<file path="src/rtl/arm_mc_pkg.sv">
// Shared encodings for the multi-cycle ARM sequencer: states, datapath mux
// codes, condition codes and the supported data-processing commands.
package arm_mc_pkg;

    typedef enum logic [3:0] {
        S_FETCH  = 4'd0,
        S_DECODE = 4'd1,
        S_MEMADR = 4'd2,
        S_MEMRD  = 4'd3,
        S_MEMWB  = 4'd4,
        S_MEMWR  = 4'd5,
        S_EXECR  = 4'd6,
        S_EXECI  = 4'd7,
        S_ALUWB  = 4'd8,
        S_BRANCH = 4'd9
    } state_t;

    localparam logic [1:0] ALU_ADD = 2'b00;
    localparam logic [1:0] ALU_SUB = 2'b01;
    localparam logic [1:0] ALU_AND = 2'b10;
    localparam logic [1:0] ALU_ORR = 2'b11;

    localparam logic [1:0] IMM_8  = 2'b00;
    localparam logic [1:0] IMM_12 = 2'b01;
    localparam logic [1:0] IMM_24 = 2'b10;

    localparam logic [1:0] RES_ALUOUT    = 2'b00;
    localparam logic [1:0] RES_DATA      = 2'b01;
    localparam logic [1:0] RES_ALURESULT = 2'b10;

    localparam logic [1:0] SRCB_RD2  = 2'b00;
    localparam logic [1:0] SRCB_IMM  = 2'b01;
    localparam logic [1:0] SRCB_FOUR = 2'b10;

    localparam logic [1:0] OP_DP     = 2'b00;
    localparam logic [1:0] OP_MEM    = 2'b01;
    localparam logic [1:0] OP_BRANCH = 2'b10;

    localparam logic [3:0] CMD_AND = 4'b0000;
    localparam logic [3:0] CMD_SUB = 4'b0010;
    localparam logic [3:0] CMD_ADD = 4'b0100;
    localparam logic [3:0] CMD_CMP = 4'b1010;
    localparam logic [3:0] CMD_ORR = 4'b1100;

    localparam logic [3:0] COND_EQ = 4'b0000;
    localparam logic [3:0] COND_NE = 4'b0001;
    localparam logic [3:0] COND_CS = 4'b0010;
    localparam logic [3:0] COND_CC = 4'b0011;
    localparam logic [3:0] COND_MI = 4'b0100;
    localparam logic [3:0] COND_PL = 4'b0101;
    localparam logic [3:0] COND_VS = 4'b0110;
    localparam logic [3:0] COND_VC = 4'b0111;
    localparam logic [3:0] COND_HI = 4'b1000;
    localparam logic [3:0] COND_LS = 4'b1001;
    localparam logic [3:0] COND_GE = 4'b1010;
    localparam logic [3:0] COND_LT = 4'b1011;
    localparam logic [3:0] COND_GT = 4'b1100;
    localparam logic [3:0] COND_LE = 4'b1101;
    localparam logic [3:0] COND_AL = 4'b1110;

endpackage

</file>
<file path="src/rtl/arm_multicycle_ctrl_cond_check.sv">
// Condition-code evaluator: maps Cond and registered NZCV to an execute flag.
module cond_check
    import arm_mc_pkg::*;
(
    input  logic [3:0] Cond,
    input  logic [3:0] Flags,
    output logic       CondEx
);

    logic n, z, c, v;
    assign {n, z, c, v} = Flags;

    // Decode all fifteen condition codes; 1111 never executes.
    always_comb begin
        CondEx = 1'b0;
        unique case (Cond)
            COND_EQ: CondEx = z;
            COND_NE: CondEx = ~z;
            COND_CS: CondEx = c;
            COND_CC: CondEx = ~c;
            COND_MI: CondEx = n;
            COND_PL: CondEx = ~n;
            COND_VS: CondEx = v;
            COND_VC: CondEx = ~v;
            COND_HI: CondEx = c & ~z;
            COND_LS: CondEx = ~c | z;
            COND_GE: CondEx = (n == v);
            COND_LT: CondEx = (n != v);
            COND_GT: CondEx = ~z & (n == v);
            COND_LE: CondEx = z | (n != v);
            COND_AL: CondEx = 1'b1;
            default: CondEx = 1'b0;
        endcase
    end

endmodule

</file>
<file path="src/rtl/arm_multicycle_ctrl.sv">
// Moore sequencer for the multi-cycle ARM datapath: steps each instruction
// through fetch/decode/address/execute/writeback and owns the NZCV register.
module arm_multicycle_ctrl
    import arm_mc_pkg::*;
#(
    parameter bit         COND_EN     = 1'b1,
    parameter logic [3:0] RESET_FLAGS = 4'b0000
) (
    input  logic        CLK,
    input  logic        Reset,
    input  logic [31:0] Instr,
    input  logic [3:0]  ALUFlags,
    output logic        PCWrite,
    output logic        AdrSrc,
    output logic        MemWrite,
    output logic        IRWrite,
    output logic        RegWrite,
    output logic [1:0]  ResultSrc,
    output logic        ALUSrcA,
    output logic [1:0]  ALUSrcB,
    output logic [1:0]  ALUControl,
    output logic [1:0]  ImmSrc,
    output logic [1:0]  RegSrc,
    output logic [3:0]  Flags,
    output logic [3:0]  State,
    output logic        InstrDone,
    output logic        Illegal
);

    state_t     state_q, state_d;
    logic [3:0] flags_q;

    logic [3:0] cond, cmd;
    logic [1:0] op;
    logic       i_bit, s_bit, u_bit, l_bit, rd_pc;
    logic       cond_raw, cond_ex, dp_legal, is_cmp, is_arith;
    logic [1:0] dp_alu;
    logic       unused_instr_bits;

    assign cond  = Instr[31:28];
    assign op    = Instr[27:26];
    assign i_bit = Instr[25];
    assign cmd   = Instr[24:21];
    assign s_bit = Instr[20];
    assign u_bit = Instr[23];
    assign l_bit = Instr[20];
    assign rd_pc = (Instr[15:12] == 4'hF);
    assign unused_instr_bits = ^{Instr[19:16], Instr[11:0]};

    assign is_cmp   = (cmd == CMD_CMP);
    assign is_arith = (cmd == CMD_ADD) || (cmd == CMD_SUB) || is_cmp;
    assign dp_legal = (cmd == CMD_ADD) || (cmd == CMD_SUB) || (cmd == CMD_AND) ||
                      (cmd == CMD_ORR) || is_cmp;

    cond_check u_cond_check (
        .Cond   (cond),
        .Flags  (flags_q),
        .CondEx (cond_raw)
    );

    assign cond_ex = COND_EN ? cond_raw : 1'b1;

    // Data-processing command to ALU operation; CMP subtracts.
    always_comb begin
        dp_alu = ALU_ADD;
        unique case (cmd)
            CMD_SUB, CMD_CMP: dp_alu = ALU_SUB;
            CMD_AND:          dp_alu = ALU_AND;
            CMD_ORR:          dp_alu = ALU_ORR;
            default:          dp_alu = ALU_ADD;
        endcase
    end

    // State register.
    always_ff @(posedge CLK) begin
        if (Reset) state_q <= S_FETCH;
        else       state_q <= state_d;
    end

    // NZCV register: logical ops refresh N/Z only, C/V keep their old value.
    always_ff @(posedge CLK) begin
        if (Reset) begin
            flags_q <= RESET_FLAGS;
        end else if ((state_q == S_EXECR || state_q == S_EXECI) && (s_bit || is_cmp)) begin
            flags_q[3:2] <= ALUFlags[3:2];
            if (is_arith) flags_q[1:0] <= ALUFlags[1:0];
        end
    end

    // Next-state and Moore output decode; Reset masks every write strobe.
    always_comb begin
        state_d    = S_FETCH;
        PCWrite    = 1'b0;
        AdrSrc     = 1'b0;
        MemWrite   = 1'b0;
        IRWrite    = 1'b0;
        RegWrite   = 1'b0;
        ResultSrc  = RES_ALUOUT;
        ALUSrcA    = 1'b0;
        ALUSrcB    = SRCB_RD2;
        ALUControl = ALU_ADD;
        ImmSrc     = IMM_8;
        RegSrc     = 2'b00;
        InstrDone  = 1'b0;
        Illegal    = 1'b0;
        unique case (state_q)
            S_FETCH: begin
                IRWrite   = 1'b1;
                ALUSrcA   = 1'b1;
                ALUSrcB   = SRCB_FOUR;
                ResultSrc = RES_ALURESULT;
                PCWrite   = 1'b1;
                state_d   = S_DECODE;
            end
            S_DECODE: begin
                ALUSrcA   = 1'b1;
                ALUSrcB   = SRCB_FOUR;
                ResultSrc = RES_ALURESULT;
                if (!cond_ex) begin
                    InstrDone = 1'b1;
                end else if (op == 2'b11 || (op == OP_DP && !dp_legal)) begin
                    Illegal   = 1'b1;
                    InstrDone = 1'b1;
                end else if (op == OP_MEM) begin
                    state_d = S_MEMADR;
                end else if (op == OP_DP) begin
                    state_d = i_bit ? S_EXECI : S_EXECR;
                end else begin
                    state_d = S_BRANCH;
                end
            end
            S_MEMADR: begin
                ALUSrcB    = SRCB_IMM;
                ImmSrc     = IMM_12;
                ALUControl = u_bit ? ALU_ADD : ALU_SUB;
                state_d    = l_bit ? S_MEMRD : S_MEMWR;
            end
            S_MEMRD: begin
                AdrSrc  = 1'b1;
                state_d = S_MEMWB;
            end
            S_MEMWR: begin
                AdrSrc    = 1'b1;
                MemWrite  = 1'b1;
                RegSrc    = 2'b10;
                InstrDone = 1'b1;
            end
            S_MEMWB: begin
                ResultSrc = RES_DATA;
                InstrDone = 1'b1;
                PCWrite   = rd_pc;
                RegWrite  = ~rd_pc;
            end
            S_EXECR, S_EXECI: begin
                ALUSrcB    = (state_q == S_EXECI) ? SRCB_IMM : SRCB_RD2;
                ALUControl = dp_alu;
                if (is_cmp) InstrDone = 1'b1;
                else        state_d   = S_ALUWB;
            end
            S_ALUWB: begin
                InstrDone = 1'b1;
                PCWrite   = rd_pc;
                RegWrite  = ~rd_pc;
            end
            S_BRANCH: begin
                RegSrc    = 2'b01;
                ALUSrcB   = SRCB_IMM;
                ImmSrc    = IMM_24;
                ResultSrc = RES_ALURESULT;
                PCWrite   = 1'b1;
                InstrDone = 1'b1;
            end
            default: state_d = S_FETCH;
        endcase
        if (Reset) begin
            PCWrite  = 1'b0;
            MemWrite = 1'b0;
            IRWrite  = 1'b0;
            RegWrite = 1'b0;
        end
    end

    assign Flags = flags_q;
    assign State = state_q;

endmodule

</file>
<file path="config.mk">
export PLATFORM = ihp-sg13g2
export DESIGN_NAME = arm_multicycle_ctrl
export DESIGN_NICKNAME = d
export VERILOG_FILES = /design/src/rtl/arm_mc_pkg.sv /design/src/rtl/arm_multicycle_ctrl_cond_check.sv /design/src/rtl/arm_multicycle_ctrl.sv
export SDC_FILE = /design/constraint.sdc
export NUM_CORES = 1
export LEC_CHECK = 0
export CORE_AREA = 22 22 85 88
export CTS_CLUSTER_DIAMETER = 50
export DETAILED_ROUTE_END_ITERATION = 8
export DIE_AREA = 0 0 107 110
export DONT_BUFFER_PORTS = 1
export GPL_TIMING_DRIVEN = 0
export PLACE_DENSITY = 0.63
export REMOVE_ABC_BUFFERS = 1
export SLEW_MARGIN = 15
export SYNTH_ARGS = -nofsm -noshare
export SYNTH_HDL_FRONTEND = slang
export SYNTH_SLANG_ARGS = --single-unit
</file>
<file path="constraint.sdc">
create_clock -name CLK -period 1.4 [get_ports CLK]
set_clock_uncertainty 0.15 [all_clocks]
set_input_delay 0.28 -clock CLK [delete_from_list [all_inputs] [get_ports CLK]]
set_output_delay 0.28 -clock CLK [all_outputs]
set_load 0.02 [all_outputs]
</file>
<file path="ihp-sg13g2_excerpts/config.mk">
# Some lines of ihp-sg13g2/config.mk
# A value set with ?= is a default, which the design's own settings replace.
export DONT_USE_CELLS += \
sg13g2_lgcp_1 \
sg13g2_sighold \
sg13g2_slgcp_1 \
sg13g2_dfrbp_2
export IO_PLACER_V ?= Metal2
export IO_PLACER_H ?= Metal3
export MIN_ROUTING_LAYER    ?= Metal2
export MAX_ROUTING_LAYER    ?= Metal5
</file>
<file path="ihp-sg13g2_excerpts/tech.lef">
# Some lines of ihp-sg13g2/lef/sg13g2_tech.lef
LAYER Metal1
  TYPE ROUTING ;
  DIRECTION HORIZONTAL ;
  PITCH 0.42 ;
  WIDTH 0.16 ;
END Metal1
LAYER Metal2
  TYPE ROUTING ;
  DIRECTION VERTICAL ;
  PITCH 0.48 ;
  WIDTH 0.20 ;
END Metal2
LAYER Metal3
  TYPE ROUTING ;
  DIRECTION HORIZONTAL ;
  PITCH 0.42 ;
  WIDTH 0.20 ;
END Metal3
LAYER Metal4
  TYPE ROUTING ;
  DIRECTION VERTICAL ;
  PITCH 0.48 ;
  WIDTH 0.20 ;
END Metal4
LAYER Metal5
  TYPE ROUTING ;
  DIRECTION HORIZONTAL ;
  PITCH 0.42 ;
  WIDTH 0.20 ;
END Metal5
# Some lines of ihp-sg13g2/lef/sg13g2_stdcell.lef
SITE CoreSite
  CLASS CORE ;
  SIZE 0.48 BY 3.78 ;
END CoreSite
</file>
<file path="ihp-sg13g2_excerpts/setRC.tcl">
# Some lines of ihp-sg13g2/setRC.tcl
# kohm/um and pF/um, for estimates until the routed wires are extracted.
set_layer_rc -layer Metal2 -resistance 2.53519E-03 -capacitance 1.69121E-04
set_layer_rc -layer Metal3 -resistance 1.54329E-03 -capacitance 1.82832E-04
set_layer_rc -layer Metal4 -resistance 6.31424E-04 -capacitance 1.66454E-04
set_layer_rc -layer Metal5 -resistance 6.84051E-04 -capacitance 8.57431E-05
set_wire_rc -signal -resistance 2.07259E-03 -capacitance 1.73072E-04
set_wire_rc -clock -resistance 2.48603E-03 -capacitance 1.44812E-04
</file>
<file path="ihp-sg13g2_excerpts/cells.lib">
/* An excerpt, not the whole library; the values are those that the flow read. It holds, for a
   selection of cell families, the type with the most total area after synthesis of run 1. Some
   cells of the worst setup path after synthesis of run 1 are included. Some of that path's arcs
   have their delay table, with only the index points near the path's slews and loads. Where several
   tables fit an arc's edges, the slowest sets its delay; tables that set no delay on this path are
   left out. Further tables are examples, with their first few index points only. Other cells,
   attributes and tables are omitted. */
/* ihp-sg13g2/lib/sg13g2_stdcell_typ_1p20V_25C.lib */
library (sg13g2_stdcell_typ_1p20V_25C) {
  delay_model : table_lookup;
  capacitive_load_unit (1,pf);
  leakage_power_unit : "1pW";
  time_unit : "1ns";
  voltage_unit : "1V";
  nom_temperature : 25;
  nom_voltage : 1.2;
  operating_conditions (sg13g2_stdcell_typ_1p20V_25C) {
    process : 1;
    temperature : 25;
    voltage : 1.2;
  }
  power_lut_template (POWER_7x7ds1) {
    variable_1 : input_transition_time;
    variable_2 : total_output_net_capacitance;
  }
  lu_table_template (TIMING_DELAY_7x7ds1) {
    variable_1 : input_net_transition;
    variable_2 : total_output_net_capacitance;
  }
  power_lut_template (passive_POWER_7x1ds1) {
    variable_1 : input_transition_time;
  }
  cell (sg13g2_a21oi_1) {
    area : 9.072;
    cell_leakage_power : 114.477;
    pin (Y) {
      direction : "output";
      function : "!((A1*A2)+B1)";
      max_capacitance : 0.3;
      timing () {
        related_pin : "B1";
        timing_sense : negative_unate;
        timing_type : combinational;
        when : "(A1 * !A2)";
        cell_fall (TIMING_DELAY_7x7ds1) {
          index_1 ("0.3294, 0.6408");
          index_2 ("0.001, 0.0234");
          values ( \
            "0.0705636, 0.206756", \
            "0.0902977, 0.282609" \
          );
        }
      }
    }
    pin (A1) {
      direction : "input";
      capacitance : 0.00301392;
      rise_capacitance : 0.00298592;
      fall_capacitance : 0.00304192;
    }
    pin (A2) {
      direction : "input";
      capacitance : 0.00304949;
      rise_capacitance : 0.00309582;
      fall_capacitance : 0.00300316;
    }
    pin (B1) {
      direction : "input";
      capacitance : 0.00287829;
      rise_capacitance : 0.0029488;
      fall_capacitance : 0.00280779;
    }
  }
  cell (sg13g2_buf_4) {
    area : 14.5152;
    pin (X) {
      direction : "output";
      function : "A";
      max_capacitance : 1.2;
      timing () {
        related_pin : "A";
        timing_sense : positive_unate;
        timing_type : combinational;
        cell_rise (TIMING_DELAY_7x7ds1) {
          index_1 ("0.0966, 0.174, 0.3294");
          index_2 ("0.001, 0.0936");
          values ( \
            "0.112562, 0.189354", \
            "0.142069, 0.221334", \
            "0.186016, 0.270647" \
          );
        }
      }
    }
    pin (A) {
      direction : "input";
      capacitance : 0.00370215;
      rise_capacitance : 0.0038592;
      fall_capacitance : 0.00354511;
    }
  }
  cell (sg13g2_dfrbpq_1) {
    area : 48.9888;
    cell_leakage_power : 510.516;
    pin (Q) {
      direction : "output";
      function : "IQ";
      max_capacitance : 0.3;
      timing () {
        related_pin : "CLK";
        timing_sense : non_unate;
        timing_type : rising_edge;
        cell_rise (TIMING_DELAY_7x7ds1) {
          index_1 ("0.0186, 0.0966");
          index_2 ("0.0234, 0.039");
          values ( \
            "0.221556, 0.264872", \
            "0.259702, 0.303134" \
          );
        }
      }
    }
    pin (CLK) {
      direction : "input";
      capacitance : 0.00276968;
      rise_capacitance : 0.00296935;
      fall_capacitance : 0.00253673;
      internal_power () {
        rise_power (passive_POWER_7x1ds1) {
          index_1 ("0.0186, 0.0966, 0.174");
          values ( \
            "0.0110468, 0.0106605, 0.0106869" \
          );
        }
      }
    }
    pin (D) {
      direction : "input";
      capacitance : 0.00141962;
      rise_capacitance : 0.00140953;
      fall_capacitance : 0.00142972;
    }
    pin (RESET_B) {
      direction : "input";
      capacitance : 0.00508666;
      rise_capacitance : 0.00509659;
      fall_capacitance : 0.00507838;
    }
    ff (IQ,IQN) {
      clear : "RESET_B'";
      clocked_on : "CLK";
      next_state : "D";
    }
  }
  cell (sg13g2_inv_1) {
    area : 5.4432;
    pin (Y) {
      direction : "output";
      function : "!(A)";
      max_capacitance : 0.3;
      timing () {
        related_pin : "A";
        timing_sense : negative_unate;
        timing_type : combinational;
        cell_fall (TIMING_DELAY_7x7ds1) {
          index_1 ("0.0186, 0.0966, 0.174");
          index_2 ("0.001, 0.0234, 0.039");
          values ( \
            "0.0198838, 0.0721482, 0.106608", \
            "0.0396842, 0.11785, 0.155482", \
            "0.0504068, 0.151895, 0.196172" \
          );
        }
      }
    }
    pin (A) {
      direction : "input";
      capacitance : 0.00286745;
      rise_capacitance : 0.0029192;
      fall_capacitance : 0.00281571;
    }
  }
  cell (sg13g2_nand2_1) {
    area : 7.2576;
    cell_leakage_power : 81.2456;
    pin (Y) {
      direction : "output";
      function : "!(A*B)";
      max_capacitance : 0.3;
      internal_power () {
        related_pin : "B";
        rise_power (POWER_7x7ds1) {
          index_1 ("0.0186, 0.0966");
          index_2 ("0.001, 0.0234");
          values ( \
            "0.00191815, 0.00206323", \
            "0.00176814, 0.00192937" \
          );
        }
      }
    }
    pin (A) {
      direction : "input";
      capacitance : 0.00288593;
      rise_capacitance : 0.00292764;
      fall_capacitance : 0.00284422;
    }
    pin (B) {
      direction : "input";
      capacitance : 0.00297812;
      rise_capacitance : 0.00309603;
      fall_capacitance : 0.0028602;
    }
  }
  cell (sg13g2_nor2_1) {
    area : 7.2576;
    cell_leakage_power : 82.9235;
    pin (Y) {
      direction : "output";
      function : "!(A+B)";
      max_capacitance : 0.3;
    }
    pin (A) {
      direction : "input";
      capacitance : 0.00304068;
      rise_capacitance : 0.00301218;
      fall_capacitance : 0.00306918;
    }
    pin (B) {
      direction : "input";
      capacitance : 0.00291906;
      rise_capacitance : 0.00299277;
      fall_capacitance : 0.00284534;
    }
  }
  cell (sg13g2_nor4_1) {
    area : 10.8864;
    pin (Y) {
      direction : "output";
      function : "!(A+B+C+D)";
      max_capacitance : 0.3;
      timing () {
        related_pin : "A";
        timing_sense : negative_unate;
        timing_type : combinational;
        cell_rise (TIMING_DELAY_7x7ds1) {
          index_1 ("0.0186, 0.0966");
          index_2 ("0.0234, 0.039");
          values ( \
            "0.382602, 0.56597", \
            "0.408673, 0.592505" \
          );
        }
      }
    }
    pin (A) {
      direction : "input";
      capacitance : 0.00298675;
      rise_capacitance : 0.0029524;
      fall_capacitance : 0.00302109;
    }
    pin (B) {
      direction : "input";
      capacitance : 0.003003;
      rise_capacitance : 0.00299387;
      fall_capacitance : 0.00301212;
    }
    pin (C) {
      direction : "input";
      capacitance : 0.00297233;
      rise_capacitance : 0.00298617;
      fall_capacitance : 0.00295848;
    }
    pin (D) {
      direction : "input";
      capacitance : 0.00283259;
      rise_capacitance : 0.00292446;
      fall_capacitance : 0.00274073;
    }
  }
  cell (sg13g2_o21ai_1) {
    area : 9.072;
    cell_leakage_power : 126.64;
    pin (Y) {
      direction : "output";
      function : "!((A1+A2)*B1)";
      max_capacitance : 0.3;
    }
    pin (A1) {
      direction : "input";
      capacitance : 0.00337155;
      rise_capacitance : 0.00346418;
      fall_capacitance : 0.00327892;
    }
    pin (A2) {
      direction : "input";
      capacitance : 0.0033406;
      rise_capacitance : 0.00352754;
      fall_capacitance : 0.00315366;
    }
    pin (B1) {
      direction : "input";
      capacitance : 0.00320963;
      rise_capacitance : 0.00329962;
      fall_capacitance : 0.00311964;
    }
  }
}
</file>
Use of the excerpt's cells after synthesis of run 1.
Cells by type: dfrbpq_1 (number 8, area 391.9 µm²); nand2_1 (number 17, area 123.4 µm²); a21oi_1 (number 12, area 108.9 µm²); nor2_1 (number 14, area 101.6 µm²); o21ai_1 (number 10, area 90.7 µm²); inv_1 (number 9, area 49.0 µm²); buf_4 (number 3, area 43.5 µm²); nor4_1 (number 2, area 21.8 µm²); other types (21) (number 54, area 604.2 µm²); total (number 129, area 1535.0 µm²).

Worst setup path after synthesis of run 1, arc by arc. No wires, ideal clock.

Path kind: register to output. Launch clock arrival: 0.0000 ns.

Arc by arc: dfrbpq_1 (pins CLK -> Q, edges rise -> rise, slew at the input 0.0000 ns, fanout 2, load 0.0239 pF, cell delay 0.2137 ns, arrival at the output 0.2137 ns); buf_4 (pins A -> X, edges rise -> rise, slew at the input 0.1050 ns, fanout 10, load 0.0352 pF, cell delay 0.1442 ns, arrival at the output 0.3579 ns); inv_1 (pins A -> Y, edges rise -> fall, slew at the input 0.0543 ns, fanout 4, load 0.0116 pF, cell delay 0.0592 ns, arrival at the output 0.4171 ns); nor4_1 (pins A -> Y, edges fall -> rise, slew at the input 0.0474 ns, fanout 3, load 0.0261 pF, cell delay 0.4236 ns, arrival at the output 0.8407 ns); a21oi_1 (pins B1 -> Y, edges rise -> fall, slew at the input 0.4854 ns, fanout 1, load 0.0032 pF, cell delay 0.0962 ns, arrival at the output 0.9369 ns); o21ai_1 (pins A2 -> Y, edges fall -> rise, slew at the input 0.1043 ns, fanout 1, load 0.0200 pF, cell delay 0.2303 ns, arrival at the output 1.1673 ns).

Arrival time: 1.1673 ns. Data required time: 0.9700 ns. Path slack: -0.1973 ns.

==> impl_metrics.tcl, run 1 <==
set metrics [dict create \
    drt-vias-per-instance 6.19 \
    wirelength_um 4110 \
    wl_metal3_um 1710 \
    min_period_ns 1.75 \
    cellLeakagePower_uw 0.143 \
    cts_root_buffer "buf_2" \
    routabilityCongestion 0.552 \
    timing.fmax_ghz 0.571 \
    synthDistinctLibCells 29 \
    first_pass_iters 4 \
    drc_errors 0 \
    grt_max_degree 10 \
    n_antenna_cell 0 \
    p_sw_uw 125 \
    clkPwrFrac_pct 17.2 \
    dpl-instance-area_um2 1560 \
    num_rows 17 \
    start_util_pct 38.0 \
    n_tap_cell 0 \
    sequentialPowerShare_pct 61.1 \
    drive_above_1_share_pct 24.1 \
    insertion_delay_ns 0.15 \
    globalRouteOverflowTotal 0 \
    grt_pass1_wl_um 5880 \
    internal-power_uw 406 \
    crit_arrival_ns 1.32 \
    postSynthCellCount 129 \
    netlist_area_um2 1530 \
    grt_pass1_vias 841 \
    avgSynthCellArea_um2 11.9 \
    max-cap-violations 0 \
    cp.required_ns 0.97 \
    cts.sinks 8 \
    fin_area_um2 1900 \
    metal4_length_um 146 \
    rsz0062_at_grt "true" \
    end_kind "output pin" \
    layout.nets 185 \
    yosysWarnings 1 \
    cp_max_fo 5 \
    finalMaxSlewViolations 0 \
    violations "setup timing" \
    cts_made_buffers 3 \
    io_buffers 0 \
    holdWs_ns 0.0306 \
    areaGrowthSynthToFinish_pct 23.6 \
    ioPinCount 64 \
    synth_top_area_share_pct 25.5 \
    post_drt_wl_per_cell_um 28.3 \
    ys_seq_area_share_pct 25.5 \
    drv_fanout 0 \
    fin_crit_sh_pct 125 \
    pwr-share-comb_pct 21.7 \
    power_uw 530 \
    clk_pin_slew_ns 0.05 \
    clk_path_buf_depth 2 \
    ys_ff_latch 8 \
    dp_hpwl_um 3370 \
    min_path_type "input port to flop" \
    synth_area_leaders "dfrbpq_1 (26%), nand2_1 (8.0%), a21oi_1 (7.1%)" \
    worst_pin_slew_ns 0.378 \
    die_h_um 110 \
    die-width_um 107 \
    utilization_pct 47.0 \
    antenna_found_initial 0 \
    vias 897 \
    stdcell_count 145 \
    yosys.area.top_type "dfrbpq_1" \
    ir_worst_vdd_v 0.00185 \
    drt_iter0_drc 52 \
    drtAntennaViolNets 0 \
    switching_share_pct 23.5 \
    grt_use_total_pct 4.69 \
    core_um2 4040 \
    finalSetupViolations 15 \
    crit_path_start_kind "flop" \
    cts_tree "built" \
    hold_viol 0 \
    setup_ws_ns -0.353 \
    critical_path_class "flop to output pin" \
    powerDensity_nw_per_um2 279 \
    cts_hold_buf 0 \
    slew-limit-headroom_pct 84.9 \
    status "finished with violations" \
    dieArea_um2 11800 \
    dp_cells 135 \
    wl_metal2_um 2260 \
    htreeDepth 1 \
]
==> critical path, cell delays in order (launching register included) <==
cell	delay, ns
dfrbpq_2	0.19
buf_8	0.09
buf_16	0.07
nor3_2	0.30
nand2_2	0.13
a21o_1	0.13
a21o_2	0.14
a21oi_2	0.12
==> sequential cells by signal (all words and copies together) (netlist names) <==
register	cells
Flags	4
State	4
==> cell usage in the layout (no fill, tap or decap), drive strengths merged <==
cell type  instances
or3                1
nand2             17
nor2              14
nand4              2
inv                9
and4               1
nand2b             9
xor2               2
tiehi              8
nand3b             2
o21ai             10
nor2b              6
and2               1
and3               1
nor4               3
nand3              7
nor3               7
xnor2              3
mux4               1
or2                2
dfrbpq             8
mux2               1
buf               15
a21o               3
a21oi             12
==> repair_timing <==
action,in CTS,in global routing
endpoints found under the setup margin,26,20
resized for setup,27,17
pin swaps,5,10
setup buffers,3,4
==> through the flow <==
step           TNS [ns]  setup WS, ns
2_1_floorplan    -0.487        -0.202
3_3_place_gp      -2.44        -0.495
3_5_place_dp      -4.09        -0.579
4_1_cts           -2.73        -0.385
5_1_grt           -2.99        -0.467
6_report          -1.69        -0.353
==> synth_stat cells <==
cell type and n:
nand2b_1 9, nor2b_1 6, mux2_1 1, xnor2_1 3, or2_1 2, buf_4 3
nor2_1 14, o21ai_1 10, buf_1 3, dfrbpq_1 8, nor4_2 1, nor4_1 2
nand3b_1 2, and3_1 1, tiehi 1, or3_1 1, a21oi_1 12, and4_1 1
mux4_1 1, a21o_2 1, nor3_1 6, nor3_2 1, nand4_1 2, and2_1 1
a21o_1 2, nand2_1 17, xor2_1 2, nand3_1 7, inv_1 9
==> worst paths after layout <==
path              startpoint        to  slack, ns  cells after the start
setup reg to reg    State[3]  State[2]      -0.11                      8
hold reg to reg     Flags[2]  Flags[2]       0.27                      2
setup / recovery    State[3]   Illegal      -0.35                      7
hold / removal         Reset  Flags[1]       0.03                      1
==> cells by family after synthesis <==
logic type | Yosys count | share of synthesized area [%]
AO/OA/AOI/OAI | 25 | 15.6
buffers and inverters | 15 | 7.45
other | 1 | 0.473
XOR/XNOR | 5 | 4.73
flip-flops | 8 | 25.5
multiplexers | 2 | 3.66
AND/OR/NAND/NOR | 73 | 42.6
==> power by group through the flow <==
stage / Sequential [uW] / Clock (uW) / Combinational (uW)
floorplan: 327 / 0 / 74.1
global placement: 331 / 0 / 85.3
detailed placement: 326 / 0 / 92.9
CTS: 323 / 93.5 / 106
global route: 324 / 100 / 126
finish: 324 / 91.3 / 115
==> final cells by class <==
cell class / count / area, um2
clock buffers: 3 / 27.2
fillers: 255 / 2140
inverters: 9 / 50.8
multi-input cells: 105 / 1110
flip-flops and latches: 8 / 397
tie cells: 8 / 58.1
repair buffers: 12 / 252
==> layer usage <==
| metal | global-route usage (%) | share of wire (%) | vias up |
|---|---|---|---|
| Metal1 | - | - | 465 |
| Metal2 | 12.7 | 55 | 405 |
| Metal3 | 6.75 | 41 | 27 |
| Metal4 | 0 | 3.6 | 0 |
| Metal5 | 0 | 0 | - |
(Power assumes the default switching activity.)
==> run 2, diff against run 1 <==
- RECOVER_POWER: unset -> 25
==> impl_metrics.tcl, run 2 (same netlist as run 1, synthesis figures left out) <==
set metrics [dict create \
    status "finished with violations" \
    violations "setup timing" \
    crit_path_start_kind "flop" \
    stdcell_count 145 \
    drc_errors 0 \
    power_uw 529 \
    first_pass_iters 4 \
    final_cell_mix "nand2_1 (15), a21oi_1 (11), o21ai_1 (10)" \
    htreeDepth 1 \
    core_um2 4040 \
    finalMaxSlewViolations 0 \
    cp.required_ns 0.97 \
    n_antenna_cell 0 \
    areaGrowthSynthToFinish_pct 23.5 \
    timing.fmax_ghz 0.571 \
    fin_area_um2 1900 \
    dpl_worst_slack_ns -0.579 \
    finalSetupViolations 15 \
    drtAntennaViolNets 0 \
    drv_fanout 0 \
    critical_path_class "flop to output pin" \
    rsz0062_at_grt "true" \
    ioPinCount 64 \
    die-width_um 107 \
    layout.cells.most_common "nand2_1" \
    routabilityCongestion 0.552 \
    n_tap_cell 0 \
    io_buffers 0 \
    dp_hpwl_um 3370 \
    hold_viol 0 \
    wirelength_um 4110 \
    cellLeakagePower_uw 0.143 \
    clk_path_buf_depth 2 \
    path_delay_family "simple AND/OR/NAND/NOR gates" \
    cts.sinks 8 \
    clk_pin_slew_ns 0.05 \
    path_cells "buf_8 > buf_16 > nor3_2 > nand2_2 > a21o_1 > a21o_2 > a21oi_2" \
    worst_pin_slew_ns 0.378 \
    insertion_delay_ns 0.15 \
    ir_worst_vdd_v 0.00211 \
    drive_above_1_share_pct 23.4 \
    switching_share_pct 23.5 \
    drt_iter0_drc 52 \
    cts_tree "built" \
    drt-vias-per-instance 6.19 \
    dieArea_um2 11800 \
    slowest_stage "nor3_2" \
    antenna_found_initial 0 \
    grt_pass1_wl_um 5880 \
    grt_max_degree 10 \
    setup_ws_ns -0.353 \
    cts_root_buffer "buf_2" \
    holdWs_ns 0.0306 \
    cts_hold_buf 0 \
    grt_pass1_vias 841 \
    min_path_type "input port to flop" \
    p_sw_uw 125 \
    grt_use_total_pct 4.69 \
    pwr-share-comb_pct 21.7 \
    die_h_um 110 \
    dp_cells 135 \
    cts_made_buffers 3 \
    min_period_ns 1.75 \
    end_kind "output pin" \
    globalRouteOverflowTotal 0 \
    clkPwrFrac_pct 17.2 \
    crit_arrival_ns 1.32 \
    sequentialPowerShare_pct 61.0 \
    max-cap-violations 0 \
    internal-power_uw 405 \
    start_util_pct 38.0 \
    worst-path-buf-inv 2 \
    critPathMaxStageDelay_ns 0.30 \
    min_path_cells 1 \
    cp_num_cells 7 \
    worstRegToRegCells 8 \
    cp_max_fo 5 \
    num_rows 17 \
    fin_crit_sh_pct 125 \
    post_drt_wl_per_cell_um 28.3 \
    slew-limit-headroom_pct 84.9 \
    layout.nets 185 \
    dpl-instance-area_um2 1560 \
    powerDensity_nw_per_um2 279 \
    vias 897 \
]
## run 2: power by group through the flow
stage	logic (uW)	registers (uW)	clock network (uW)
after floorplan	74.1	327	0
after global placement	85.3	331	0
after detailed placement	92.9	326	0
after CTS	106	323	93.5
after global routing	126	323	100
final	115	323	91.3
## run 2: timing repair
item	CTS	global route
setup buffers	3	4
cloned	0	0
pin swaps	5	10
setup endpoints to repair	26	20
gates resized for setup	27	17
## run 2: cell type report
type                    instances  area, um2
clock buffers                   3       27.2
inverters                       9       50.8
multi-input cells             105       1110
fillers                       256       2140
flip-flops and latches          8        396
tie cells                       8       58.1
repair buffers                 12        252
## run 2: per-stage QoR
step	TNS [ns]	utilization (%)
finish	-1.77	46.9
detailed placement	-4.09	38.5
floorplan	-0.487	-
global route	-3.09	46.9
global placement	-2.44	37.6
CTS	-2.73	43.3
## run 2: layer usage
metal / track usage (%) / up-vias / wire (um)
Metal4: 0 / 0 / 146
Metal5: 0 / - / 0
Metal3: 6.75 / 27 / 1710
Metal2: 12.7 / 405 / 2260
Metal1: - / 465 / -
## run 2: path summary, 6_finish.rpt
| kind | start | end | slack (ns) |
|---|---|---|---|
| worst min-delay path | Reset | Flags[1] | 0.03 |
| worst max register to register | State[3] | State[2] | -0.11 |
| worst min register to register | Flags[2] | Flags[2] | 0.27 |
| worst max-delay path | State[3] | Illegal | -0.35 |
==> run 3, diff against run 2 <==
- HOLD_SLACK_MARGIN: unset -> 0.15
==> impl_metrics.tcl, run 3 (same netlist as run 1, synthesis figures left out) <==
set metrics [dict create \
    cts_tree "built" \
    wl_metal3_um 1780 \
    drtAntennaViolNets 0 \
    dieArea_um2 11800 \
    drt_iter0_drc 65 \
    antenna_found_initial 0 \
    sequentialPowerShare_pct 58.9 \
    timing.fmax_ghz 0.563 \
    max-cap-violations 0 \
    grt_max_degree 9 \
    grt_pass1_wl_um 6210 \
    seqCellArea_um2 396 \
    grt_pass1_vias 903 \
    fin_area_um2 2040 \
    slowest_stage "nor3_2" \
    internal-power_uw 417 \
    min_path_type "input port to flop" \
    dpl-instance-area_um2 1560 \
    final_cell_mix "nand2_1 (15), a21oi_1 (11), o21ai_1 (10)" \
    drc_errors 0 \
    drt-vias-per-instance 6.30 \
    critPathMaxStageDelay_ns 0.30 \
    crit_path_start_kind "flop" \
    layout.cells.most_common "nand2_1" \
    switching_share_pct 23.9 \
    drv_fanout 0 \
    wirelength_um 4330 \
    rsz0062_at_grt "true" \
    metal4_length_um 140 \
    ioPinCount 64 \
    worst_pin_slew_ns 0.384 \
    p_sw_uw 131 \
    post_drt_wl_per_cell_um 28.1 \
    die_h_um 110 \
    die-width_um 107 \
    num_rows 17 \
    violations "setup timing" \
    dpl_worst_slack_ns -0.579 \
    fin_crit_sh_pct 127 \
    power_uw 549 \
    finalSetupViolations 16 \
    multi_input_area_um2 1110 \
    start_util_pct 38.0 \
    globalRouteOverflowTotal 0 \
    first_pass_iters 4 \
    layout.nets 194 \
    dp_hpwl_um 3370 \
    slew-limit-headroom_pct 84.7 \
    cts.sinks 8 \
    insertion_delay_ns 0.15 \
    path_cells "buf_8 > buf_16 > nor3_2 > nand2_2 > a21o_1 > a21o_2 > a21oi_2" \
    pwr-share-comb_pct 24.3 \
    critical_path_class "flop to output pin" \
    clk_pin_slew_ns 0.05 \
    powerDensity_nw_per_um2 269 \
    status "finished with violations" \
    hold_viol 0 \
    core_um2 4040 \
    cellLeakagePower_uw 0.137 \
    n_antenna_cell 0 \
    cts_root_buffer "buf_2" \
    crit_arrival_ns 1.34 \
    end_kind "output pin" \
    grt_use_total_pct 4.92 \
    min_period_ns 1.77 \
    finalMaxSlewViolations 0 \
    routabilityCongestion 0.552 \
    setup_ws_ns -0.375 \
    htreeDepth 1 \
    clk_path_buf_depth 2 \
    finalSetupTns_ns -1.83 \
    drive_above_1_share_pct 22.1 \
    n_tap_cell 0 \
    areaGrowthSynthToFinish_pct 33.0 \
    vias 970 \
    cp.required_ns 0.97 \
    cp_max_fo 5 \
    io_buffers 0 \
    ir_worst_vdd_v 0.00210 \
    fill_cells 245 \
    wl_metal2_um 2410 \
    clkPwrFrac_pct 16.9 \
    cts_made_buffers 3 \
]
## run 3: worst paths after layout
kind | from | to | slack (ns) | cells after the start
worst min register to register | Flags[2] | Flags[2] | 0.28 | 2
worst min-delay path | Reset | State[3] | 0.20 | 3
worst max register to register | State[3] | State[2] | -0.12 | 8
worst max-delay path | State[3] | Illegal | -0.37 | 7
## run 3: metal layers
layer | GRT usage [%] | part of all wire (%) | up-vias
Metal1 | - | - | 484
Metal2 | 13.3 | 56 | 450
Metal3 | 7.07 | 41 | 36
Metal4 | 0 | 3.2 | 0
Metal5 | 0 | 0 | -
## run 3: power groups by stage
stage          clock network [uW]  registers, uW  logic (uW)
6_report                     92.5            323         133
5_1_grt                       100            323         145
4_1_cts                      93.5            323         125
3_5_place_dp                    0            326        92.9
3_3_place_gp                    0            331        85.3
2_1_floorplan                   0            327        74.1
## run 3: stage by stage
step                cells  util (%)  hold slack, ns
floorplan             130         -           0.183
global placement      130      37.6           0.188
detailed placement    135      38.5           0.191
CTS                   150      47.0           0.187
global route          154      50.5           0.195
finish                154      50.5           0.195
## run 3: cell type report
cell class,count,area share [%]
sequential,8,19.4
inverter,9,2.49
tie,8,2.84
timing repair buffer,21,19.5
multi-input combinational,105,54.5
clock buffer,3,1.33
## run 3: worst max-delay path: cells and delay by family (launching register included)
family	cells	cell delay, ns
buffers and inverters	2	0.16
flip-flops	1	0.19
AO/OA/AOI/OAI	3	0.40
AND/OR/NAND/NOR	2	0.43
## run 3: what timing repair did
item                                    in CTS  in global routing
pin swaps                                    5                 10
hold buffers                                 9                  0
setup buffers                                3                  4
endpoints found under the hold margin        8                  0
gates resized for setup                     27                 18
endpoints found under the setup margin      26                 20
